File: src/rtl/pipeline_stall_controller_pkg.sv
// pipeline_stall_controller_pkg
//   Shared definitions for the pipeline stall controller. It contains the
//   following:
//   - the 2-bit state encoding, which is also visible on state_o;
//   - the default parameter values;
//   - the bundle of per-cycle pipeline controls;
//   - the issue-decode helper that RUN and the MEM_WAIT ack cycle share.
package pipeline_stall_controller_pkg;

  typedef enum logic [1:0] {
    ST_IDLE     = 2'd0,
    ST_RUN      = 2'd1,
    ST_MEM_WAIT = 2'd2,
    ST_ERROR    = 2'd3
  } state_t;

  localparam int DEF_CNT_W   = 32;
  localparam int DEF_WAIT_W  = 8;
  localparam int DEF_TIMEOUT = 200;

  typedef struct packed {
    logic pc_write;
    logic ifid_write;
    logic ifid_flush;
    logic idex_write;
    logic idex_noop;
    logic exmem_write;
    logic memwb_bubble;
    logic dmem_req;
  } ctl_t;

  // Normal issue decode when no memory stall is in force.
  // Precedence:
  //   1. A load-use hazard comes first. It holds PC and IF/ID, and it
  //      injects a bubble into ID/EX.
  //   2. Otherwise a taken branch flushes the wrong-path fetch.
  // A branch that arrives together with a load-use hazard is dropped on
  // purpose. The instruction is still in ID after the bubble, so the
  // branch is evaluated again on the next cycle.
  function automatic ctl_t ctl_issue(input logic loaduse, input logic branch);
    ctl_t c;
    c              = '0;
    c.idex_write   = 1'b1;
    c.exmem_write  = 1'b1;
    if (loaduse) begin
      c.idex_noop  = 1'b1;
    end else begin
      c.pc_write   = 1'b1;
      c.ifid_write = 1'b1;
      c.ifid_flush = branch;
    end
    return c;
  endfunction

endpackage

File: src/rtl/pipeline_stall_controller_sat_counter.sv
// sat_counter
//   Up-counter that holds at all-ones instead of wrapping.
//   Ports:
//     clk_i    clock
//     rst_i    asynchronous clear, active-low
//     inc_i    increment request for this cycle
//     count_o  current count
module sat_counter #(
  parameter int W = 32
) (
  input  logic         clk_i,
  input  logic         rst_i,
  input  logic         inc_i,
  output logic [W-1:0] count_o
);

  always_ff @(posedge clk_i or negedge rst_i) begin
    if (!rst_i) begin
      count_o <= '0;
    end else if (inc_i && (count_o != '1)) begin
      count_o <= count_o + W'(1);
    end
  end

endmodule

File: src/rtl/pipeline_stall_controller.sv
// pipeline_stall_controller
//   Central sequencer for the 5-stage pipeline. It arbitrates three sources:
//     - a data-memory miss;
//     - a load-use hazard;
//     - a taken branch.
//   From these it drives the stage-register write enables, bubbles and
//   flushes. It also keeps saturating stall and flush counters and a
//   watchdog on the memory wait.
//   Ports:
//     clk_i, rst_i          clock, asynchronous active-low reset
//     start_i               CPU start, only looked at in IDLE
//     loaduse_i, branch_i   hazard and taken-branch indications from ID
//     dmem_miss_i           MEM-stage miss, a level held while the access is in MEM
//     dmem_ack_i            one-cycle completion pulse from external memory
//     dmem_req_o            memory request level
//     PCWrite_o .. MEMWB_Bubble_o   pipeline controls (Mealy)
//     stall_cnt_o, flush_cnt_o      saturating performance counters
//     timeout_o             sticky watchdog error
//     state_o               IDLE=0, RUN=1, MEM_WAIT=2, ERROR=3
//
//   state    | meaning
//   ---------+---------------------------------------------------------
//   IDLE     | pipeline frozen, waiting for start_i
//   RUN      | normal issue: memory stall > load-use > branch > advance
//   MEM_WAIT | miss outstanding; pipeline frozen until dmem_ack_i
//   ERROR    | memory never answered; frozen until reset
module pipeline_stall_controller
  import pipeline_stall_controller_pkg::*;
#(
  parameter int CNT_W   = DEF_CNT_W,
  parameter int WAIT_W  = DEF_WAIT_W,
  parameter int TIMEOUT = DEF_TIMEOUT
) (
  input  logic             clk_i,
  input  logic             rst_i,
  input  logic             start_i,
  input  logic             loaduse_i,
  input  logic             branch_i,
  input  logic             dmem_miss_i,
  input  logic             dmem_ack_i,
  output logic             dmem_req_o,
  output logic             PCWrite_o,
  output logic             IFID_Write_o,
  output logic             IFID_Flush_o,
  output logic             IDEX_Write_o,
  output logic             IDEX_NoOp_o,
  output logic             EXMEM_Write_o,
  output logic             MEMWB_Bubble_o,
  output logic [CNT_W-1:0] stall_cnt_o,
  output logic [CNT_W-1:0] flush_cnt_o,
  output logic             timeout_o,
  output logic [1:0]       state_o
);

  // The wait count of the last MEM_WAIT cycle allowed before the watchdog fires.
  localparam logic [WAIT_W-1:0] WAIT_LAST = WAIT_W'(TIMEOUT - 1);

  state_t            state_q, state_d;
  logic [WAIT_W-1:0] wait_q, wait_d;
  logic              timeout_q;
  ctl_t              ctl;
  logic              stall_inc;

  // State register, memory-wait counter and sticky watchdog flag.
  always_ff @(posedge clk_i or negedge rst_i) begin
    if (!rst_i) begin
      state_q   <= ST_IDLE;
      wait_q    <= '0;
      timeout_q <= 1'b0;
    end else begin
      state_q <= state_d;
      wait_q  <= wait_d;
      if (state_d == ST_ERROR) begin
        timeout_q <= 1'b1;
      end
    end
  end

  // Next-state logic.
  always_comb begin
    state_d = state_q;
    wait_d  = wait_q;
    unique case (state_q)
      ST_IDLE: begin
        if (start_i) begin
          state_d = ST_RUN;
        end
      end
      ST_RUN: begin
        if (dmem_miss_i) begin
          state_d = ST_MEM_WAIT;
          wait_d  = '0;
        end
      end
      ST_MEM_WAIT: begin
        // If the ack and the watchdog limit land in the same cycle, the ack
        // wins, so the data that just arrived is not thrown away.
        if (dmem_ack_i) begin
          state_d = ST_RUN;
        end else begin
          wait_d = wait_q + WAIT_W'(1);
          if (wait_q == WAIT_LAST) begin
            state_d = ST_ERROR;
          end
        end
      end
      ST_ERROR: begin
        state_d = ST_ERROR;
      end
      default: begin
        state_d = ST_IDLE;
      end
    endcase
  end

  // Output decode (Mealy).
  // In RUN, a miss takes priority over everything else. In MEM_WAIT,
  // dmem_miss_i is ignored during the ack cycle, because that level still
  // belongs to the instruction that is completing.
  always_comb begin
    ctl = '0;
    unique case (state_q)
      ST_RUN: begin
        if (dmem_miss_i) begin
          ctl.memwb_bubble = 1'b1;
          ctl.dmem_req     = 1'b1;
        end else begin
          ctl = ctl_issue(loaduse_i, branch_i);
        end
      end
      ST_MEM_WAIT: begin
        if (dmem_ack_i) begin
          ctl = ctl_issue(loaduse_i, branch_i);
        end else begin
          ctl.memwb_bubble = 1'b1;
        end
        ctl.dmem_req = 1'b1;
      end
      default: begin
        ctl = '0;
      end
    endcase
  end

  assign dmem_req_o     = ctl.dmem_req;
  assign PCWrite_o      = ctl.pc_write;
  assign IFID_Write_o   = ctl.ifid_write;
  assign IFID_Flush_o   = ctl.ifid_flush;
  assign IDEX_Write_o   = ctl.idex_write;
  assign IDEX_NoOp_o    = ctl.idex_noop;
  assign EXMEM_Write_o  = ctl.exmem_write;
  assign MEMWB_Bubble_o = ctl.memwb_bubble;
  assign timeout_o      = timeout_q;
  assign state_o        = state_q;

  // A stall is counted only while the pipeline is active. The PC is also
  // held in IDLE and ERROR, but those cycles are not counted.
  assign stall_inc = ((state_q == ST_RUN) || (state_q == ST_MEM_WAIT)) && !ctl.pc_write;

  sat_counter #(.W(CNT_W)) u_stall_cnt (
    .clk_i   (clk_i),
    .rst_i   (rst_i),
    .inc_i   (stall_inc),
    .count_o (stall_cnt_o)
  );

  sat_counter #(.W(CNT_W)) u_flush_cnt (
    .clk_i   (clk_i),
    .rst_i   (rst_i),
    .inc_i   (ctl.ifid_flush),
    .count_o (flush_cnt_o)
  );

endmodule
File: config.mk
export PLATFORM = asap7
export DESIGN_NAME = pipeline_stall_controller
export DESIGN_NICKNAME = d
export VERILOG_FILES = /design/src/rtl/pipeline_stall_controller_pkg.sv /design/src/rtl/pipeline_stall_controller_sat_counter.sv /design/src/rtl/pipeline_stall_controller.sv
export SDC_FILE = /design/constraint.sdc
export NUM_CORES = 1
export LEC_CHECK = 0
export BUFFER_PORTS_ARGS = -buffer_cell BUFx2_ASAP7_75t_R
export CORE_MARGIN = 0.75
export CORE_UTILIZATION = 40
export CORNER = WC
export DETAILED_ROUTE_END_ITERATION = 7
export GPL_TIMING_DRIVEN = 0
export SETUP_SLACK_MARGIN = 5.0
export SLEW_MARGIN = 10
export SYNTH_ARGS = -nofsm -noshare
export SYNTH_HDL_FRONTEND = slang
export SYNTH_SLANG_ARGS = --single-unit
export TNS_END_PERCENT = 30
File: constraint.sdc
# times in ps, capacitances in fF
create_clock -name clk_i -period 660 [get_ports clk_i]
set_input_delay 132 -clock clk_i [delete_from_list [all_inputs] [get_ports clk_i]]
set_output_delay 132 -clock clk_i [all_outputs]
set_load 1 [all_outputs]
==> reports/results.ini, run 1 <==
[global_route]
grt_max_degree = 36
grt_pass1_wl_um = 1840
overflow = 0
grt_pass1_vias = 3913
grt.total_usage_pct = 7.82

[detailed_routing]
totalWireLength_um = 1120
remaining_drc_errors = 0
drt_iter0_drc = 65
wl_m2_um = 448
route.m3.wl_um = 533
vias = 4103
post_drt_via_cell_ratio = 6.25
drtPass1Iterations = 4
wl_m4_um = 100
wl_per_cell_um = 1.71
ant_nets = 0

[placed_design]
placed_area_um2 = 71.6
dp_hpwl_um = 867
io_buffers = 81
gp_congestion = 0.529
place_inst = 645

[clock_network]
postCtsSetupBuffers = 0
cts_buffer_depth = 2
cts_tree = done
cts-resized-gates = 0
clkSinkCount = 75
h-tree-depth = 3
clock_latency_ps = 91
cts_buffers = 9
hold_buffers = 0
clk_pin_slew_ps = 31
cts-root-buf = BUFx4

[power]
power_frac_clock_pct = 20.4
p_comb_share_pct = 38.9
ir_worst_vdd_v = 0.00139
p_int_w = 0.000183
p_seq_share_pct = 40.7
p_leak_nw = 789
pwr_density_cell_mw_per_mm2 = 3920
swShare_pct = 35.7
power_switching_w = 0.000102

[setup_path]
crit_fanout = 8
cp.required_ps = 528
crit_top_cell = BUFx2
reg2reg_slack_ps = 74
slowest_delay_ps = 82
start_kind = register
critPathTopFamily = buffers and inverters
path_class = register to primary output
end_kind = primary output
path_buf_inv = 5
worstPathCellList = BUFx2 > INVx1 > OR3x1 > BUFx2 > AND2x2 > INVx1 > BUFx2
r2r_start = u_stall_cnt.count_o[1]
cp_slowest_cell = DFFASRHQNx1
reg2reg_depth = 6
worstReg2RegEnd = u_stall_cnt.count_o[20]
cp.arrival_ps = 459

[floorplanning]
fp.dieH_um = 13.7
core_um2 = 144
die_w_um = 13.7
fp-row-count = 44
die_area_um2 = 187
start_util_pct = 41.1
top_level_ports = 82

[run]
cap_violations = 0

[sta]
fin_crit_sh_pct = 89.5
hold_viol_final = 0
finalSetupViolations = 0
tns_ps = 0
fin_skew_ps = 5.44
finalMaxSlewViolations = 0
tightest_slew_ps = 146
rsz0062_at_grt = false
slew_headroom_pct = 54.3
clock.fmax_ghz = 1.69
min_period_ps = 591

[outcome]
status = finished clean

[final_layout]
synthToLayoutAreaGrowth_pct = 23.0
antennaDiodeCount = 0
drive_gt1_share_pct = 32.7
seq_area_um2 = 28.4
stdcell_count = 657
multiInputGateArea_um2 = 26.0
fin_nets = 575
post-route-util_pct = 50.5
fillers = 766
design_area_um2 = 72.9

[yosys]
synth_area_leaders = DFFASRHQNx1, XNOR2x2, INVx1, OR3x1, OR4x1
ys.flop_type = DFFASRHQNx1
ys_async_sr_fraction_pct = 100
synthCells = 400
synth_area_per_cell_um2 = 0.148
ys_ff_latch = 75
synth_area_um2 = 59.3
ys_seq_area_share_pct = 48.0
yosysWarnings = 1
synth_top_area_share_pct = 48.0
synth_top_area_cell = DFFASRHQNx1
synth_cell_type_count = 37

[worst_hold_path]
min_path_type = input port to asynchronous set/reset pin

==> power by group through the flow <==
stage,Sequential [W],Clock [W],Combinational (W)
3_5_place_dp,0.000119,0,0.000112
6_report,0.000117,0.0000583,0.000111
5_1_grt,0.000118,0.0000632,0.000118
3_3_place_gp,0.000119,0,0.000110
2_1_floorplan,0.000117,0,0.0000845
4_1_cts,0.000117,0.0000597,0.000113
==> cells in the mapped netlist, drive strengths merged, types with 6 or more instances <==
cell type / n
XNOR2: 37
BUF: 13
OR4: 25
DFFASRHQN: 75
OA21: 9
AND3: 13
AND2: 13
OR3: 35
AND4: 6
OAI21: 11
INV: 80
NOR2: 18
OR5: 12
OR2: 9
AOI21: 11
AO21: 9
==> worst register-to-register path, stage by stage (launching register included) <==
cell and delay [ps]:
DFFASRHQNx1 116, OR3x1 77, OR3x1 79, OR4x1 89, AOI211x1 82, AND4x1 75
XNOR2x2 42
==> worst max-delay path by stage <==
stage / slack, ps / end / cells past startpoint / startpoint
after floorplan: 129 / u_stall_cnt.count_o[20] / 6 / u_stall_cnt.count_o[1]
after global placement: 80 / u_stall_cnt.count_o[20] / 6 / u_stall_cnt.count_o[0]
after CTS: 64 / MEMWB_Bubble_o / 7 / state_o[0]
after global routing: 44 / MEMWB_Bubble_o / 7 / state_o[0]
final: 69 / MEMWB_Bubble_o / 7 / state_o[0]
after detailed placement: 82 / u_stall_cnt.count_o[20] / 6 / u_stall_cnt.count_o[1]
==> layout make-up <==
cell class	count	share of cell area, %
Inverter	80	4.80
Multi-Input combinational cell	231	35.6
Buffer	13	1.80
Clock buffer	12	1.74
Tie cell	75	4.50
Sequential cell	75	39.0
Timing Repair Buffer	83	9.02
Tap cell	88	3.52
==> cells by family (layout without fill, tap and decap cells) <==
family,Yosys count,count (layout),synth area share [%]
xor+xnor,38,38,10.4
buf+inv,93,188,8.12
compound gates,48,48,9.18
other cells,1,75,0.0738
simple gates,145,145,24.3
flops,75,75,48.0
==> cells in the final DEF (no fill, tap or decap), types with 4 or more instances in the layout <==
| cell | instances |
|---|---|
| OR3x1 | 35 |
| DFFASRHQNx1 | 75 |
| OA21x2 | 9 |
| OR2x2 | 8 |
| TIEHIx1 | 75 |
| AOI21x1 | 11 |
| OR4x2 | 4 |
| AND3x1 | 12 |
| NAND2x1 | 4 |
| INVx1 | 80 |
| AND4x1 | 5 |
| OR4x1 | 21 |
| XNOR2x1 | 5 |
| AND2x2 | 13 |
| OR5x1 | 9 |
| AO21x1 | 9 |
| OAI21x1 | 11 |
| BUFx4 | 10 |
| NOR2x1 | 17 |
| NOR3x1 | 5 |
| XNOR2x2 | 32 |
| BUFx2 | 90 |
==> metal layers <==
| layer | global-route usage [%] | up-vias | share of wire (%) |
|---|---|---|---|
| M4 | 3.30 | 45 | 8.9 |
| M5 | 2.47 | 0 | 3.4 |
| M3 | 14.7 | 200 | 48 |
| M7 | 0 | - | 0 |
| M6 | 0 | 0 | 0 |
| M2 | 18.1 | 2287 | 40 |
| M1 | - | 1571 | - |
==> flip-flops by register name (all words and copies together) (netlist names) <==
signal / cells
state_o: 2
wait_q: 8
timeout_o: 1
u_flush_cnt.count_o: 32
u_stall_cnt.count_o: 32
==> through the flow <==
step                total power [W]  worst slack, ps  hold slack (ps)
global placement           0.000229             80.4             88.3
CTS                        0.000289             64.3             42.5
detailed placement         0.000231             82.1             91.5
finish                     0.000286             69.1             44.8
global route               0.000299             43.8             36.3
floorplan                  0.000201              129             82.1
Power figures use the tool's default switching activity.
==> run 2, diff against run 1 <==
Settings changed: CELL_PAD_IN_SITES_DETAIL_PLACEMENT set to 0, CELL_PAD_IN_SITES_GLOBAL_PLACEMENT set to 1, PLACE_DENSITY_LB_ADDON set to 0.1.
==> reports/results.ini, run 2 (same netlist as run 1, synthesis figures left out) <==
[power]
pwr_density_cell_mw_per_mm2 = 4050
p_seq_share_pct = 39.3
p_comb_share_pct = 37.6
swShare_pct = 36.1
p_int_w = 0.000189
ir_worst_vdd_v = 0.00131
power_frac_clock_pct = 23.1
power_switching_w = 0.000107
p_leak_nw = 796

[clock_network]
cts-resized-gates = 0
postCtsSetupBuffers = 0
clkSinkCount = 75
h-tree-depth = 3
clk_pin_slew_ps = 33
cts_tree = done
cts-root-buf = BUFx4
hold_buffers = 0
clock_latency_ps = 93
cts_buffers = 9
cts_buffer_depth = 2

[global_route]
grt_pass1_vias = 3880
grt_pass1_wl_um = 1820
grt_max_degree = 32
overflow = 0
grt.total_usage_pct = 7.73

[detailed_routing]
vias = 4192
remaining_drc_errors = 0
post_drt_via_cell_ratio = 6.34
totalWireLength_um = 1130
drt_iter0_drc = 99
drtPass1Iterations = 4
ant_nets = 0
wl_per_cell_um = 1.71

[setup_path]
cp.required_ps = 528
r2r_start = u_stall_cnt.count_o[1]
crit_fanout = 8
worstReg2RegEnd = u_stall_cnt.count_o[20]
crit_end = MEMWB_Bubble_o
path_class = register to primary output
cp.arrival_ps = 462
reg2reg_slack_ps = 72
end_kind = primary output
cp-startpoint = state_o[0]
start_kind = register
reg2reg_depth = 6

[final_layout]
post-route-util_pct = 50.8
fin_nets = 575
layout_common_cells = BUFx2, INVx1, DFFASRHQNx1, TIEHIx1, OR3x1
stdcell_count = 661
drive_gt1_share_pct = 33.2
antennaDiodeCount = 0
reg_top3 = u_flush_cnt.count_o x32, u_stall_cnt.count_o x32, wait_q x8
layout_commonest_cell = BUFx2
synthToLayoutAreaGrowth_pct = 23.7

[sta]
min_period_ps = 594
tns_ps = 0
tightest_slew_ps = 144
fin_crit_sh_pct = 90.1
clock.fmax_ghz = 1.68
finalMaxSlewViolations = 0
rsz0062_at_grt = false
holdWs_ps = 44.6
slew_headroom_pct = 55.0
hold_viol_final = 0
setup_slack_ps = 65.6
finalSetupViolations = 0
fin_skew_ps = 7.02

[floorplanning]
top_level_ports = 82
fp.dieH_um = 13.7
core_um2 = 144
die_area_um2 = 187
start_util_pct = 41.1
fp-row-count = 44
die_w_um = 13.7

[placed_design]
io_buffers = 81
gp_congestion = 0.523
place_ws_ps = 75.5
dp_hpwl_um = 865
place_inst = 645

[worst_hold_path]
min_path_type = input port to asynchronous set/reset pin

[outcome]
status = finished clean

[run]
cap_violations = 0

## run 2: cell count changes in the layout (fill, tap and decap cells not counted)
cell   before  now
INVx4       0    2
BUFx8       0    1
INVx3       0    1
## run 2: worst min-delay path by stage
| stage | cells after the start | endpoint | slack, ps | startpoint |
|---|---|---|---|---|
| after floorplan | 1 | u_flush_cnt.count_o[31] | 82 | u_flush_cnt.count_o[31] |
| after global placement | 1 | u_flush_cnt.count_o[31] | 87 | u_flush_cnt.count_o[31] |
| after detailed placement | 1 | u_flush_cnt.count_o[31] | 87 | u_flush_cnt.count_o[31] |
| after CTS | 1 | timeout_o | 42 | rst_i |
| after global routing | 1 | timeout_o | 39 | rst_i |
| final | 1 | timeout_o | 45 | rst_i |
## run 2: per-stage QoR
stage / power, W / instance area [um2]
2_1_floorplan: 0.000201 / 62.5
3_3_place_gp: 0.000230 / 71.0
3_5_place_dp: 0.000232 / 71.6
4_1_cts: 0.000300 / 73.3
5_1_grt: 0.000310 / 73.3
6_report: 0.000297 / 73.3
## run 2: cell type report
class	instances	area, um2
Fill cell	810	71.0
Sequential cell	75	28.4
Multi-Input combinational cell	231	26.0
Timing Repair Buffer	83	6.58
Inverter	80	3.50
Tie cell	75	3.28
Tap cell	88	2.57
Clock buffer	13	1.44
Buffer	13	1.31
Clock inverter	3	0.248
## run 2: metal layers
metal	wire, um	GRT usage [%]
M2	458	17.8
M3	549	14.9
M4	75	2.23
M5	49	3.16
M6	0	0
M7	0	0
## run 2: worst max-delay path, cell delays in order (launching register included)
cell and delay [ps]:
DFFASRHQNx1 84, BUFx2 47, INVx1 33, OR3x1 48, BUFx2 45, AND2x2 44
INVx1 31, BUFx2 38
## run 2: power by group through the flow
stage                clock, W  sequential, W  combinational [W]
floorplan                   0       0.000117          0.0000845
global placement            0       0.000119           0.000111
detailed placement          0       0.000119           0.000113
CTS                 0.0000707       0.000117           0.000113
global route        0.0000740       0.000118           0.000119
finish              0.0000686       0.000117           0.000112
==> run 3, diff against run 2 <==
Settings changed: CORE_UTILIZATION 40 to 35.
==> reports/results.ini, run 3 (same netlist as run 1, synthesis figures left out) <==
[global_route]
grt_max_degree = 31
grt_pass1_vias = 3974
overflow = 0
grt.total_usage_pct = 7.22
grt_pass1_wl_um = 1940

[clock_network]
cts_buffers = 9
clock_latency_ps = 92
h-tree-depth = 3
clk_pin_slew_ps = 32
clkSinkCount = 75
cts_tree = done
postCtsSetupBuffers = 0
cts-resized-gates = 0
cts_buffer_depth = 2
cts-root-buf = BUFx4
hold_buffers = 0

[outcome]
status = finished clean

[final_layout]
antennaDiodeCount = 0
layout_commonest_cell = BUFx2
drive_gt1_share_pct = 32.9
fin_nets = 575
layout_common_cells = BUFx2, INVx1, DFFASRHQNx1, TIEHIx1, OR3x1
fillers = 894
synthToLayoutAreaGrowth_pct = 23.8
reg_top3 = u_flush_cnt.count_o x32, u_stall_cnt.count_o x32, wait_q x8
design_area_um2 = 73.4

[sta]
fin_skew_ps = 6.29
rsz0062_at_grt = false
tightest_slew_ps = 147
finalSetupViolations = 0
finalMaxSlewViolations = 0
tns_ps = 0
hold_viol_final = 0
fin_crit_sh_pct = 89.6
slew_headroom_pct = 53.9
clock.fmax_ghz = 1.69
min_period_ps = 592

[detailed_routing]
post_drt_via_cell_ratio = 6.22
wl_per_cell_um = 1.79
drt_iter0_drc = 70
drtPass1Iterations = 2
vias = 4136
ant_nets = 0
remaining_drc_errors = 0
totalWireLength_um = 1190

[worst_hold_path]
min_path_type = input port to asynchronous set/reset pin

[floorplanning]
start_util_pct = 36.0
fp-row-count = 47
die_area_um2 = 211
die_w_um = 14.5
top_level_ports = 82
fp.dieH_um = 14.5
core_um2 = 164

[power]
p_leak_nw = 794
pwr_density_cell_mw_per_mm2 = 4030
ir_worst_vdd_v = 0.00106

[setup_path]
path_class = register to primary output
cp.arrival_ps = 460
cp.required_ps = 528
end_kind = primary output
start_kind = register
crit_fanout = 8

[placed_design]
placed_area_um2 = 71.8
gp_congestion = 0.541
dp_hpwl_um = 904
io_buffers = 81

[run]
cap_violations = 0

==> run 3: metrics by stage <==
step / utilization, % / setup WS, ps / total power (W) / instances / hold slack, ps
6_report: 44.6 / 68.3 / 0.000295 / 665 / 44.1
5_1_grt: 44.6 / 42.0 / 0.000310 / 665 / 38.2
4_1_cts: 44.6 / 61.2 / 0.000299 / 665 / 41.4
3_5_place_dp: 43.7 / 74.1 / 0.000232 / 651 / 88.5
3_3_place_gp: 43.3 / 78.7 / 0.000231 / 649 / 86.8
2_1_floorplan: - / 129 / 0.000201 / 474 / 82.1
==> run 3: layer usage <==
layer  global-route usage (%)  wire, um
M2                       16.3       497
M6                          0         0
M3                       14.1       580
M4                       1.93        66
M5                       3.03        48
M7                          0         0
==> run 3: layout make-up <==
cell class	instances	area [um2]	area share [%]
multi-input combinational	231	26.0	35.4
tie	75	3.28	4.47
timing repair buffer	83	6.58	8.96
inverter	80	3.50	4.77
clock buffer	13	1.47	2.01
sequential	75	28.4	38.7
clock inverter	1	0.0875	0.119
tap	94	2.74	3.74
buffer	13	1.31	1.79
==> run 3: worst paths after layout <==
kind | startpoint | to | slack, ps | depth (start not counted)
max in group asynchronous | rst_i | u_flush_cnt.count_o[8] | 478 | 3
min reg2reg | u_flush_cnt.count_o[31] | u_flush_cnt.count_o[31] | 88 | 1
min | rst_i | state_o[1] | 44 | 1
min in group clk_i | u_flush_cnt.count_o[31] | u_flush_cnt.count_o[31] | 88 | 1
max | state_o[0] | MEMWB_Bubble_o | 68 | 7
max reg2reg | u_stall_cnt.count_o[1] | u_stall_cnt.count_o[20] | 69 | 6
==> run 3: report_power, final <==
group	switching [W]	leakage [nW]	total [W]	internal [W]
registers	0.0000140	185	0.000116	0.000102
logic	0.0000570	583	0.000112	0.0000546
clock network	0.0000349	26.6	0.0000669	0.0000320
total	0.000106	794	0.000295	0.000189
==> run 3: worst max-delay path: stages, from the launching register on <==
cell	delay, ps
DFFASRHQNx1	83
BUFx2	47
INVx1	31
OR3x1	48
BUFx2	45
AND2x2	44
INVx1	30
BUFx2	38
